### src/rtl/combat_resolver.sv
// combat_resolver: per-frame hitbox vs hurtbox resolution, health and
// hitstun tracking, and the round FIGHT/KO/RESTART sequence.
module combat_resolver #(
  parameter int MAX_HEALTH     = 100,
  parameter int DAMAGE         = 10,
  parameter int ACTIVE_STATE   = 4,
  parameter int HITSTUN_FRAMES = 8,
  parameter int KO_FRAMES      = 120,
  parameter int HW             = 7
) (
  input  logic          clk,
  input  logic          rst,
  input  logic          frame_tick,
  input  logic [3:0]    p1_state,
  input  logic [3:0]    p2_state,
  input  logic [9:0]    p1_hit_x1,
  input  logic [9:0]    p1_hit_x2,
  input  logic [9:0]    p1_hit_y1,
  input  logic [9:0]    p1_hit_y2,
  input  logic [9:0]    p2_hit_x1,
  input  logic [9:0]    p2_hit_x2,
  input  logic [9:0]    p2_hit_y1,
  input  logic [9:0]    p2_hit_y2,
  input  logic [9:0]    p1_hurt_x1,
  input  logic [9:0]    p1_hurt_x2,
  input  logic [9:0]    p1_hurt_y1,
  input  logic [9:0]    p1_hurt_y2,
  input  logic [9:0]    p2_hurt_x1,
  input  logic [9:0]    p2_hurt_x2,
  input  logic [9:0]    p2_hurt_y1,
  input  logic [9:0]    p2_hurt_y2,
  output logic [HW-1:0] p1_health,
  output logic [HW-1:0] p2_health,
  output logic          p1_hit,
  output logic          p2_hit,
  output logic          p1_stunned,
  output logic          p2_stunned,
  output logic [1:0]    round_state,
  output logic [1:0]    winner,
  output logic          round_restart
);

  localparam logic [HW-1:0] LP_MAX = HW'(MAX_HEALTH);
  localparam logic [HW-1:0] LP_DMG = HW'(DAMAGE);
  localparam logic [3:0]    LP_ACT = 4'(ACTIVE_STATE);
  localparam logic [7:0]    LP_STUN = 8'(HITSTUN_FRAMES);
  localparam logic [7:0]    LP_KO_LAST = 8'(KO_FRAMES - 1);

  typedef enum logic [1:0] {
    S_FIGHT   = 2'd0,
    S_KO      = 2'd1,
    S_RESTART = 2'd2
  } state_t;

  state_t        r_state;
  state_t        w_nxt;
  logic [HW-1:0] r_h1;
  logic [HW-1:0] r_h2;
  logic [7:0]    r_stun1;
  logic [7:0]    r_stun2;
  logic          r_cons1;
  logic          r_cons2;
  logic [1:0]    r_winner;
  logic [7:0]    r_ko_cnt;
  logic          r_p1_hit;
  logic          r_p2_hit;

  logic          w_ovl1;
  logic          w_ovl2;
  logic          w_fight_tick;
  logic          w_decay;
  logic          w_hit1;
  logic          w_hit2;
  logic [HW-1:0] w_h1_nxt;
  logic [HW-1:0] w_h2_nxt;
  logic [7:0]    w_stun1_nxt;
  logic [7:0]    w_stun2_nxt;
  logic          w_cons1_nxt;
  logic          w_cons2_nxt;
  logic          w_ko_go;
  logic          w_enter_rst;

  function automatic logic [9:0] f_min(
    input logic [9:0] a,
    input logic [9:0] b
  );
    return (a < b) ? a : b;
  endfunction

  function automatic logic [9:0] f_max(
    input logic [9:0] a,
    input logic [9:0] b
  );
    return (a < b) ? b : a;
  endfunction

  // Corners may arrive in either order; normalise before the inclusive test.
  function automatic logic f_span(
    input logic [9:0] a1,
    input logic [9:0] a2,
    input logic [9:0] b1,
    input logic [9:0] b2
  );
    return (f_min(a1, a2) <= f_max(b1, b2)) &&
           (f_min(b1, b2) <= f_max(a1, a2));
  endfunction

  function automatic logic [HW-1:0] f_dmg(
    input logic [HW-1:0] h
  );
    return (h > LP_DMG) ? h - LP_DMG : '0;
  endfunction

  function automatic logic [7:0] f_stun(
    input logic       hit,
    input logic       dec,
    input logic [7:0] s
  );
    if (hit)
      return LP_STUN;
    else if (dec && s != 8'd0)
      return s - 8'd1;
    else
      return s;
  endfunction

  function automatic logic f_cons(
    input logic hit,
    input logic tick,
    input logic act,
    input logic c
  );
    if (hit)
      return 1'b1;
    else if (tick && !act)
      return 1'b0;
    else
      return c;
  endfunction

  assign w_ovl1 =
    f_span(p1_hit_x1, p1_hit_x2, p2_hurt_x1, p2_hurt_x2) &&
    f_span(p1_hit_y1, p1_hit_y2, p2_hurt_y1, p2_hurt_y2);

  assign w_ovl2 =
    f_span(p2_hit_x1, p2_hit_x2, p1_hurt_x1, p1_hurt_x2) &&
    f_span(p2_hit_y1, p2_hit_y2, p1_hurt_y1, p1_hurt_y2);

  assign w_fight_tick = frame_tick && (r_state == S_FIGHT);
  assign w_decay = frame_tick && (r_state != S_RESTART);

  // w_hit1: P1 lands on P2; w_hit2: P2 lands on P1.
  assign w_hit1 = w_fight_tick && (p1_state == LP_ACT) &&
                  !r_cons1 && (r_stun1 == 8'd0) && w_ovl1;
  assign w_hit2 = w_fight_tick && (p2_state == LP_ACT) &&
                  !r_cons2 && (r_stun2 == 8'd0) && w_ovl2;

  assign w_h1_nxt = w_hit2 ? f_dmg(r_h1) : r_h1;
  assign w_h2_nxt = w_hit1 ? f_dmg(r_h2) : r_h2;

  assign w_stun1_nxt = f_stun(w_hit2, w_decay, r_stun1);
  assign w_stun2_nxt = f_stun(w_hit1, w_decay, r_stun2);

  assign w_cons1_nxt =
    f_cons(w_hit1, frame_tick, p1_state == LP_ACT, r_cons1);
  assign w_cons2_nxt =
    f_cons(w_hit2, frame_tick, p2_state == LP_ACT, r_cons2);

  assign w_ko_go = (w_h1_nxt == '0) || (w_h2_nxt == '0);
  assign w_enter_rst = (r_state == S_KO) && (w_nxt == S_RESTART);

  always_ff @(posedge clk or posedge rst) begin
    if (rst)
      r_state <= S_FIGHT;
    else
      r_state <= w_nxt;
  end

  always_comb begin
    w_nxt = r_state;
    unique case (r_state)
      S_FIGHT:
        if (w_ko_go)
          w_nxt = S_KO;
      S_KO:
        if (frame_tick && r_ko_cnt == LP_KO_LAST)
          w_nxt = S_RESTART;
      S_RESTART:
        w_nxt = S_FIGHT;
      default:
        w_nxt = S_FIGHT;
    endcase
  end

  always_comb begin
    round_state   = r_state;
    round_restart = (r_state == S_RESTART);
  end

  // Restart values are loaded on entry so they are visible with the pulse.
  always_ff @(posedge clk or posedge rst) begin
    if (rst) begin
      r_h1     <= LP_MAX;
      r_h2     <= LP_MAX;
      r_stun1  <= 8'd0;
      r_stun2  <= 8'd0;
      r_cons1  <= 1'b0;
      r_cons2  <= 1'b0;
      r_winner <= 2'd0;
      r_ko_cnt <= 8'd0;
      r_p1_hit <= 1'b0;
      r_p2_hit <= 1'b0;
    end else begin
      r_p1_hit <= w_hit2;
      r_p2_hit <= w_hit1;
      if (w_enter_rst) begin
        r_h1     <= LP_MAX;
        r_h2     <= LP_MAX;
        r_stun1  <= 8'd0;
        r_stun2  <= 8'd0;
        r_cons1  <= 1'b0;
        r_cons2  <= 1'b0;
        r_winner <= 2'd0;
        r_ko_cnt <= 8'd0;
      end else begin
        r_h1    <= w_h1_nxt;
        r_h2    <= w_h2_nxt;
        r_stun1 <= w_stun1_nxt;
        r_stun2 <= w_stun2_nxt;
        r_cons1 <= w_cons1_nxt;
        r_cons2 <= w_cons2_nxt;
        if (r_state == S_FIGHT && w_nxt == S_KO) begin
          r_winner <= {w_h1_nxt == '0, w_h2_nxt == '0};
          r_ko_cnt <= 8'd0;
        end else if (r_state == S_KO && frame_tick) begin
          r_ko_cnt <= r_ko_cnt + 8'd1;
        end
      end
    end
  end

  assign p1_health  = r_h1;
  assign p2_health  = r_h2;
  assign p1_hit     = r_p1_hit;
  assign p2_hit     = r_p2_hit;
  assign p1_stunned = (r_stun1 != 8'd0);
  assign p2_stunned = (r_stun2 != 8'd0);
  assign winner     = r_winner;

endmodule

### config.mk
export PLATFORM = ihp-sg13g2
export DESIGN_NAME = combat_resolver
export DESIGN_NICKNAME = d
export VERILOG_FILES = /design/src/rtl/combat_resolver.sv
export SDC_FILE = /design/constraint.sdc
export NUM_CORES = 1
export LEC_CHECK = 0
export BUFFER_PORTS_ARGS = -buffer_cell sg13g2_buf_4
export CAP_MARGIN = 40
export CORE_MARGIN = 20
export CORE_UTILIZATION = 35
export CTS_CLUSTER_DIAMETER = 40
export CTS_CLUSTER_SIZE = 4
export DETAILED_ROUTE_END_ITERATION = 7
export SYNTH_ARGS = -nofsm -noshare
export SYNTH_HDL_FRONTEND = slang
export SYNTH_SLANG_ARGS = --single-unit
### constraint.sdc
create_clock -name clk -period 3.8 [get_ports clk]
set_input_delay 0.76 -clock clk [delete_from_list [all_inputs] [get_ports clk]]
set_output_delay 0.76 -clock clk [all_outputs]
set_load 0.1 [all_outputs]
After elaboration in Yosys (flattened, before gate mapping)
Index checks and enable logic that the tools add are counted.

word-level totals
  register bits = 46
  latch bits = 0
  memory bits (writable) = 0
  bits in read-only memories = 0
  input bits = 171
  output and inout port bits = 23
  word-level logic and storage cells = 126
  memories = 0

operators by class
  $add $sub $neg = 5
  multiply operators = 0
  divide/modulo/power cells = 0
  magnitude comparators = 18
  eq/ne operators = 8
  shift operators = 0
  muxes and demuxes = 42
  bitwise gates (word level) = 0
  reduce and logical (&&, ||, !) cells = 42

operators by type and width
  kind                   number
  $mux W10               16
  $le A10 B10 Y1         8
  $lt A10 B10 Y1         8
  $mux W8                9
  $mux W7                6
  $logic_and A1 B1 Y1    24
  $logic_not A8 Y1       2
  $reduce_bool A8 Y1     2
  $sub A8 B1 Y8 const B  2
  $reduce_bool A3 Y1     5
  $gt A7 B4 Y1 const B   2
  $logic_not A7 Y1       2
  $sub A7 B4 Y7 const B  2
  $add A8 B1 Y8 const B  1
  $eq A4 B3 Y1 const B   2
  $eq A8 B7 Y1 const B   1
  $mux W2                4
  $mux W1                6
  $eq A2 B1 Y1 const B   2
  $eq A2 B2 Y1 const B   2
  $logic_not A1 Y1       4
  $pmux W2 S2            1
  $logic_not A2 Y1       1
  $ne A2 B2 Y1 const B   1
  other kinds (2)        2

Depth between registers and ports, before layout
  depth in word-level cells = 15
  depth in mapped cells = 20
  gate-level depth less buffers = 14

Worst setup path after synthesis
OpenSTA, ideal clock, no wires.

  kind = input -> register
  start = in p2_hurt_y1[9]
  end = reg r_winner[0], in the netlist winner[0]
  setup time = 0.117 ns
  data arrival time = 3.154 ns
  data required time = 3.683 ns
  slack = 0.529 ns
  stages = 19
  path buffers = 5
  cell sequence = buf_2 or2_1 a221oi_1 nand4_1 or2_1 buf_2 and2_1 buf_2 mux2_1 xnor2_1 nor4_2 nor2b_1 nand4_1 a221oi_1 buf_4 mux2_1 a221oi_1 buf_8 a21o_1

between the ends
  longest elaborated chain between the ends = 14
  elaborated cells on any way between the ends = 20
  classes of those cells = 3 x order compare; 2 x eq/ne; 7 x mux; 8 x reduce/logical

RTL lines
  item                                           line      text
  from (decl)                                    30        input logic [9:0] p2_hurt_y1,
  $lt A10 B10 Y1                                 87, 94
  $mux W10 (on tied branches)                    94, 87
  $le A10 B10 Y1 (on tied branches)              104, 105
  $logic_and A1 B1 Y1 *                          104       return (f_min(a1, a2) <= f_max(b1, b2)) &&
  $logic_and A1 B1 Y1 *                          142       f_span(p1_hit_x1, p1_hit_x2, p2_hurt_x1, p2_hurt_x2) &&
  $logic_and A1 B1 Y1 *                          154       !r_cons1 && (r_stun1 == 8'd0) && w_ovl1;
  $mux W7 *                                      159       assign w_h2_nxt = w_hit1 ? f_dmg(r_h2) : r_h2;
  $logic_not A7 Y1 *                             169, 233
  $logic_or A1 B1 Y1                             169       assign w_ko_go = (w_h1_nxt == '0) || (w_h2_nxt == '0);
  $mux W2                                        183       if (w_ko_go)
  $pmux W2 S2                                    181       unique case (r_state)
  $eq A2 B2 Y1 or $eq A2 B1 Y1 (tied branches)   170, 232
  $logic_and A1 B1 Y1 (on tied branches)         170, 232
  $mux W2 or $reduce_bool A2 Y1 (tied branches)  --
  to (signal assigned)                           233       r_winner <= {w_h1_nxt == '0, w_h2_nxt == '0};
  to (decl)                                      63        logic [1:0] r_winner;

Every way passes the cells marked *; elsewhere a longest branch is shown, timed or not. The select of a mux whose other input is x is not followed.
A chain may end at the register's enable or synchronous reset.

Final worst setup path
  start = in p2_hit_y2[0]
  end = reg r_ko_cnt[5]

between the ends
  longest elaborated chain between the ends = 15
  elaborated cells on any way between the ends = 20
  classes of those cells = 3 x order compare; 2 x eq/ne; 7 x mux; 8 x reduce/logical

RTL lines
  item                               line      text
  from (decl)                        23        input logic [9:0] p2_hit_y2,
  $lt A10 B10 Y1                     87, 94
  $mux W10 (on tied branches)        87, 94
  $le A10 B10 Y1 (on tied branches)  104, 105
  $logic_and A1 B1 Y1 *              104
  $logic_and A1 B1 Y1 *              146       f_span(p2_hit_x1, p2_hit_x2, p1_hurt_x1, p1_hurt_x2) &&
  $logic_and A1 B1 Y1 *              156       !r_cons2 && (r_stun2 == 8'd0) && w_ovl2;
  $mux W7 *                          158       assign w_h1_nxt = w_hit2 ? f_dmg(r_h1) : r_h1;
  $logic_not A7 Y1 *                 169
  $logic_or A1 B1 Y1 *               169
  $mux W2 *                          183
  $pmux W2 S2 *                      181
  $eq A2 B1 Y1                       232       if (r_state == S_FIGHT && w_nxt == S_KO) begin
  $logic_and A1 B1 Y1                232
  $mux W8                            232
  $mux W8                            216       if (w_enter_rst) begin
  to (signal assigned)               236       r_ko_cnt <= r_ko_cnt + 8'd1;
  to (decl)                          64        logic [7:0] r_ko_cnt;

Every way passes the cells marked *; elsewhere a longest branch is shown, timed or not.

==> metrics.md <==
| Metric | Value |
|---|---|
| Run status | `completed` |
| Most area-consuming cells after synthesis | `dfrbpq_1 15%, mux2_1 11%, o21ai_1 7.3%` |
| Max incr delay on CP | `roughly 0.29 ns` |
| Largest net degree at the start of global routing | `9` |
| Drt pass-1 iters | `5` |
| Max Freq | `~280 MHz` |
| Area delta synth->final | `19.1%` |
| Final period utilization | `94.0%` |
| Final hold slack | `0.280 ns` |
| Clock Latency Late Sink | `about 0.17 ns` |
| Arrival time worst endpoint | `~3.6 ns` |
| Hold Buf Count CTS | `0` |
| Gr usage total | `8.32%` |
| DRC | `0` |
| Routed WL | `38.2 mm` |
| H-tree levels | `3` |
| N_diodes | `0` |
| CTS Buf Count | `9` |
| Syn Area/Cell | `11.5 um2` |
| Max-cap viol count | `0` |
| Simple-Gate Fraction of Synth Area | `33.5%` |
| # Taps | `0` |
| First-pass GRT wire length | `59.1 mm` |
| Final Max Slew Viols | `0` |
| Req. time, crit path | `3.85 ns` |
| Leak | `about 1.5 uW` |
| Worst path slowest cell | `a221oi_1` |
| Ports | `194` |
| DIE WIDTH | `244 um` |
| Post-synthesis xor/xnor area fraction | `5.39%` |
| Final ANT Viol Nets | `0` |
| CTS Root Cell | `buf_8` |
| Finish-stage setup viols | `0` |
| Syn. warnings | `1` |
| Worst Tran Pin Value | `0.456 ns` |
| RSZ-0062 raised after global routing | `false` |
| Vias in the first global route | `9256` |
| Area leader, netlist | `dfrbpq_1` |
| Endpoint type of the worst setup path | `register` |
| Top-area cell type share of the netlist area | `between 10% and 20%` |
| Final Worst Setup Slack | `roughly 0.23 ns` |
| Core box area | `just over 40000 um2` |
| TritonCTS clock tree | `built` |
| Crit path cell chain | `buf_4 > nor2b_1 > a221oi_1 > a221oi_1 > o21ai_1 > buf_1 > buf_1 > a21o_1 > a221oi_1 > nand3b_1 > nand2b_1 > a21o_1 > nor4_2 > nand3_1 > mux2_1 > and4_2 > nor3_2` |
| Non-Filler Instances | `1443` |
| Clock transition at path regs | `0.03 ns` |
| Crit path launch type | `input pin` |
| Critical path type | `input pin to register` |
| Net count after synthesis | `1432` |
| Vias | `approximately 9400` |
| Synth Flop Type | `dfrbpq_1` |
| Place WS | `-0.00362 ns` |
| Cells after synthesis | `1261` |
| Clock Skew | `0.00211 ns` |
| DRT iter0 DRCs | `approximately 680` |
| Setup TNS | `0 ns` |
| WL/cell | `26.4 um` |
| Max-fanout violation count | `0` |
| Grt total ovfl | `0` |
| Yosys cell types | `38` |
| Placed Instances | `1430` |
| Maximum fanout along the worst path | `8` |
| Post-DP HPWL | `33.0 mm` |
| Cell area after synthesis | `14500 um2` |
| Clock sinks | `46` |
| Share of layout cells above drive strength 1 | `between 10% and 20%` |
| Fillers | `2656` |
| Row count | `between 50 and 60` |
| #FFs+latches synth | `46` |
| Initial Utilization | `35.7%` |
| Seq/Total Area, Yosys | `15.5%` |
| Mux cell area share after synthesis | `11.5%` |
| Pwr/cell area | `116 nW/um2` |
| Nets | `1614` |
| VDD IR-drop max | `~3.6 mV` |
| Fin. Hold Viols | `0` |
| Total die area | `between 50000 and 60000 um2` |
| Reg2reg setup slack | `1.08 ns` |
| Port Buffers | `between 150 and 200` |
| RePlAce Congestion | `0.578` |
| Compound-Gate Fraction of Synth Area | `25.2%` |
| Main combinational cell family by area after synthesis | `simple AND/OR/NAND/NOR gates` |
| Deepest clock path buffer count | `2` |
| Initial antenna violation count | `0` |
| Minimum clock period | `~3.6 ns` |
| Die height | `244 um` |
| Max_slew headroom | `81.8%` |
| Hold crit path type | `register to register` |
| Most frequent CP cell | `a221oi_1` |
| Vias per cell | `6.49` |
## synthesized netlist by cell type, types with 12 or more instances
library cell	instances
o21ai_1	117
inv_1	112
a21oi_1	109
mux2_1	89
nand2_1	89
nor2_1	78
nand2b_1	72
a221oi_1	63
nor2b_1	57
nand3_1	54
dfrbpq_1	46
nor3_1	44
buf_1	42
a21o_1	39
buf_2	29
xor2_1	28
xnor2_1	26
or2_1	25
and2_1	23
nand4_1	20
a22oi_1	18
nand3b_1	15
nor4_1	12
## flip-flops by register name, summed over array words and instances, names as in the netlist
signal and cells:
round_state 2, r_ko_cnt 8, r_stun2 8, p1_health 7
r_cons2 1, r_stun1 8, p2_hit 1, p1_hit 1
p2_health 7, winner 2, r_cons1 1
## power breakdown
part | switching [uW] | internal, uW | total (uW)
Combinational | 440 | 425 | 866
Sequential | 54.1 | 785 | 839
Clock | 120 | 176 | 297
## cell families after synthesis
group                     Yosys count
DFF                                46
xor gates and xnor gates           54
muxes                              91
buffers and inverters             190
and+or+nand+nor                   533
AOI/OAI and AO/OA                 347
## cell type report
| class | instances | area, um2 | area share, % |
|---|---|---|---|
| Timing Repair Buffer | 249 | 3230 | 18.6 |
| Multi-Input combinational cell | 1025 | 11000 | 63.5 |
| Inverter | 112 | 610 | 3.52 |
| Clock inverter | 2 | 10.9 | 0.0629 |
| Clock buffer | 9 | 212 | 1.23 |
| Sequential cell | 46 | 2250 | 13.0 |
## routing by layer
metal / part of all wire [%] / routed length, um / global-route usage, % / vias to the layer above
Metal3: 43 / 16600 / 13.0 / 235
Metal2: 52 / 20000 / 20.7 / 4274
Metal5: 0.0052 / 2 / 0 / -
Metal1: - / - / - / 4857
Metal4: 4.2 / 1580 / 0.378 / 2
## stage by stage
stage | utilization [%] | instance area (um2) | total power, uW
global placement | 41.9 | 17100 | 1680
floorplan | - | 14500 | 1450
finish | 42.5 | 17300 | 2000
detailed placement | 41.9 | 17100 | 1700
global route | 42.5 | 17300 | 2120
CTS | 42.4 | 17300 | 2000
## path summary, 6_finish.rpt
| check | from | endpoint | cells past startpoint |
|---|---|---|---|
| max in group asynchronous | rst | p2_health[4]$_DFF_PP0_ | 5 |
| worst max register to register | r_stun1[4]$_DFFE_PP0P_ | r_ko_cnt[5]$_DFFE_PP0P_ | 12 |
| worst max-delay path | p2_hit_y2[0] | r_ko_cnt[5]$_DFFE_PP0P_ | 17 |
| worst min register to register | r_stun1[7]$_DFFE_PP0P_ | r_stun1[7]$_DFFE_PP0P_ | 2 |
| worst min-delay path | r_stun1[7]$_DFFE_PP0P_ | r_stun1[7]$_DFFE_PP0P_ | 2 |
| min in group asynchronous | rst | p1_health[2]$_DFF_PP1_ | 2 |
## what timing repair did
action / CTS / global route
setup endpoints to repair: 0 / 8
resized for setup: 0 / 1
hold endpoints to repair: 0 / 0
setup buffers: 0 / 2
## cells in the final DEF, fill, tap and decap left out, drive strengths merged, types with 26 or more instances in the layout
cell type,count
nor3,51
mux2,90
dfrbpq,46
nand2,90
nand2b,73
a21o,39
buf,258
o21ai,117
xor2,28
nor2b,58
nand3,54
xnor2,26
a221oi,63
a21oi,110
nor2,80
inv,114
## critical path, delay by kind of cell
kind | cells | cell delay [ns]
compound gates | 6 | 1.09
buf+inv | 3 | 0.34
mux | 1 | 0.20
simple gates | 7 | 1.23
Power figures use the tool's default switching activity.
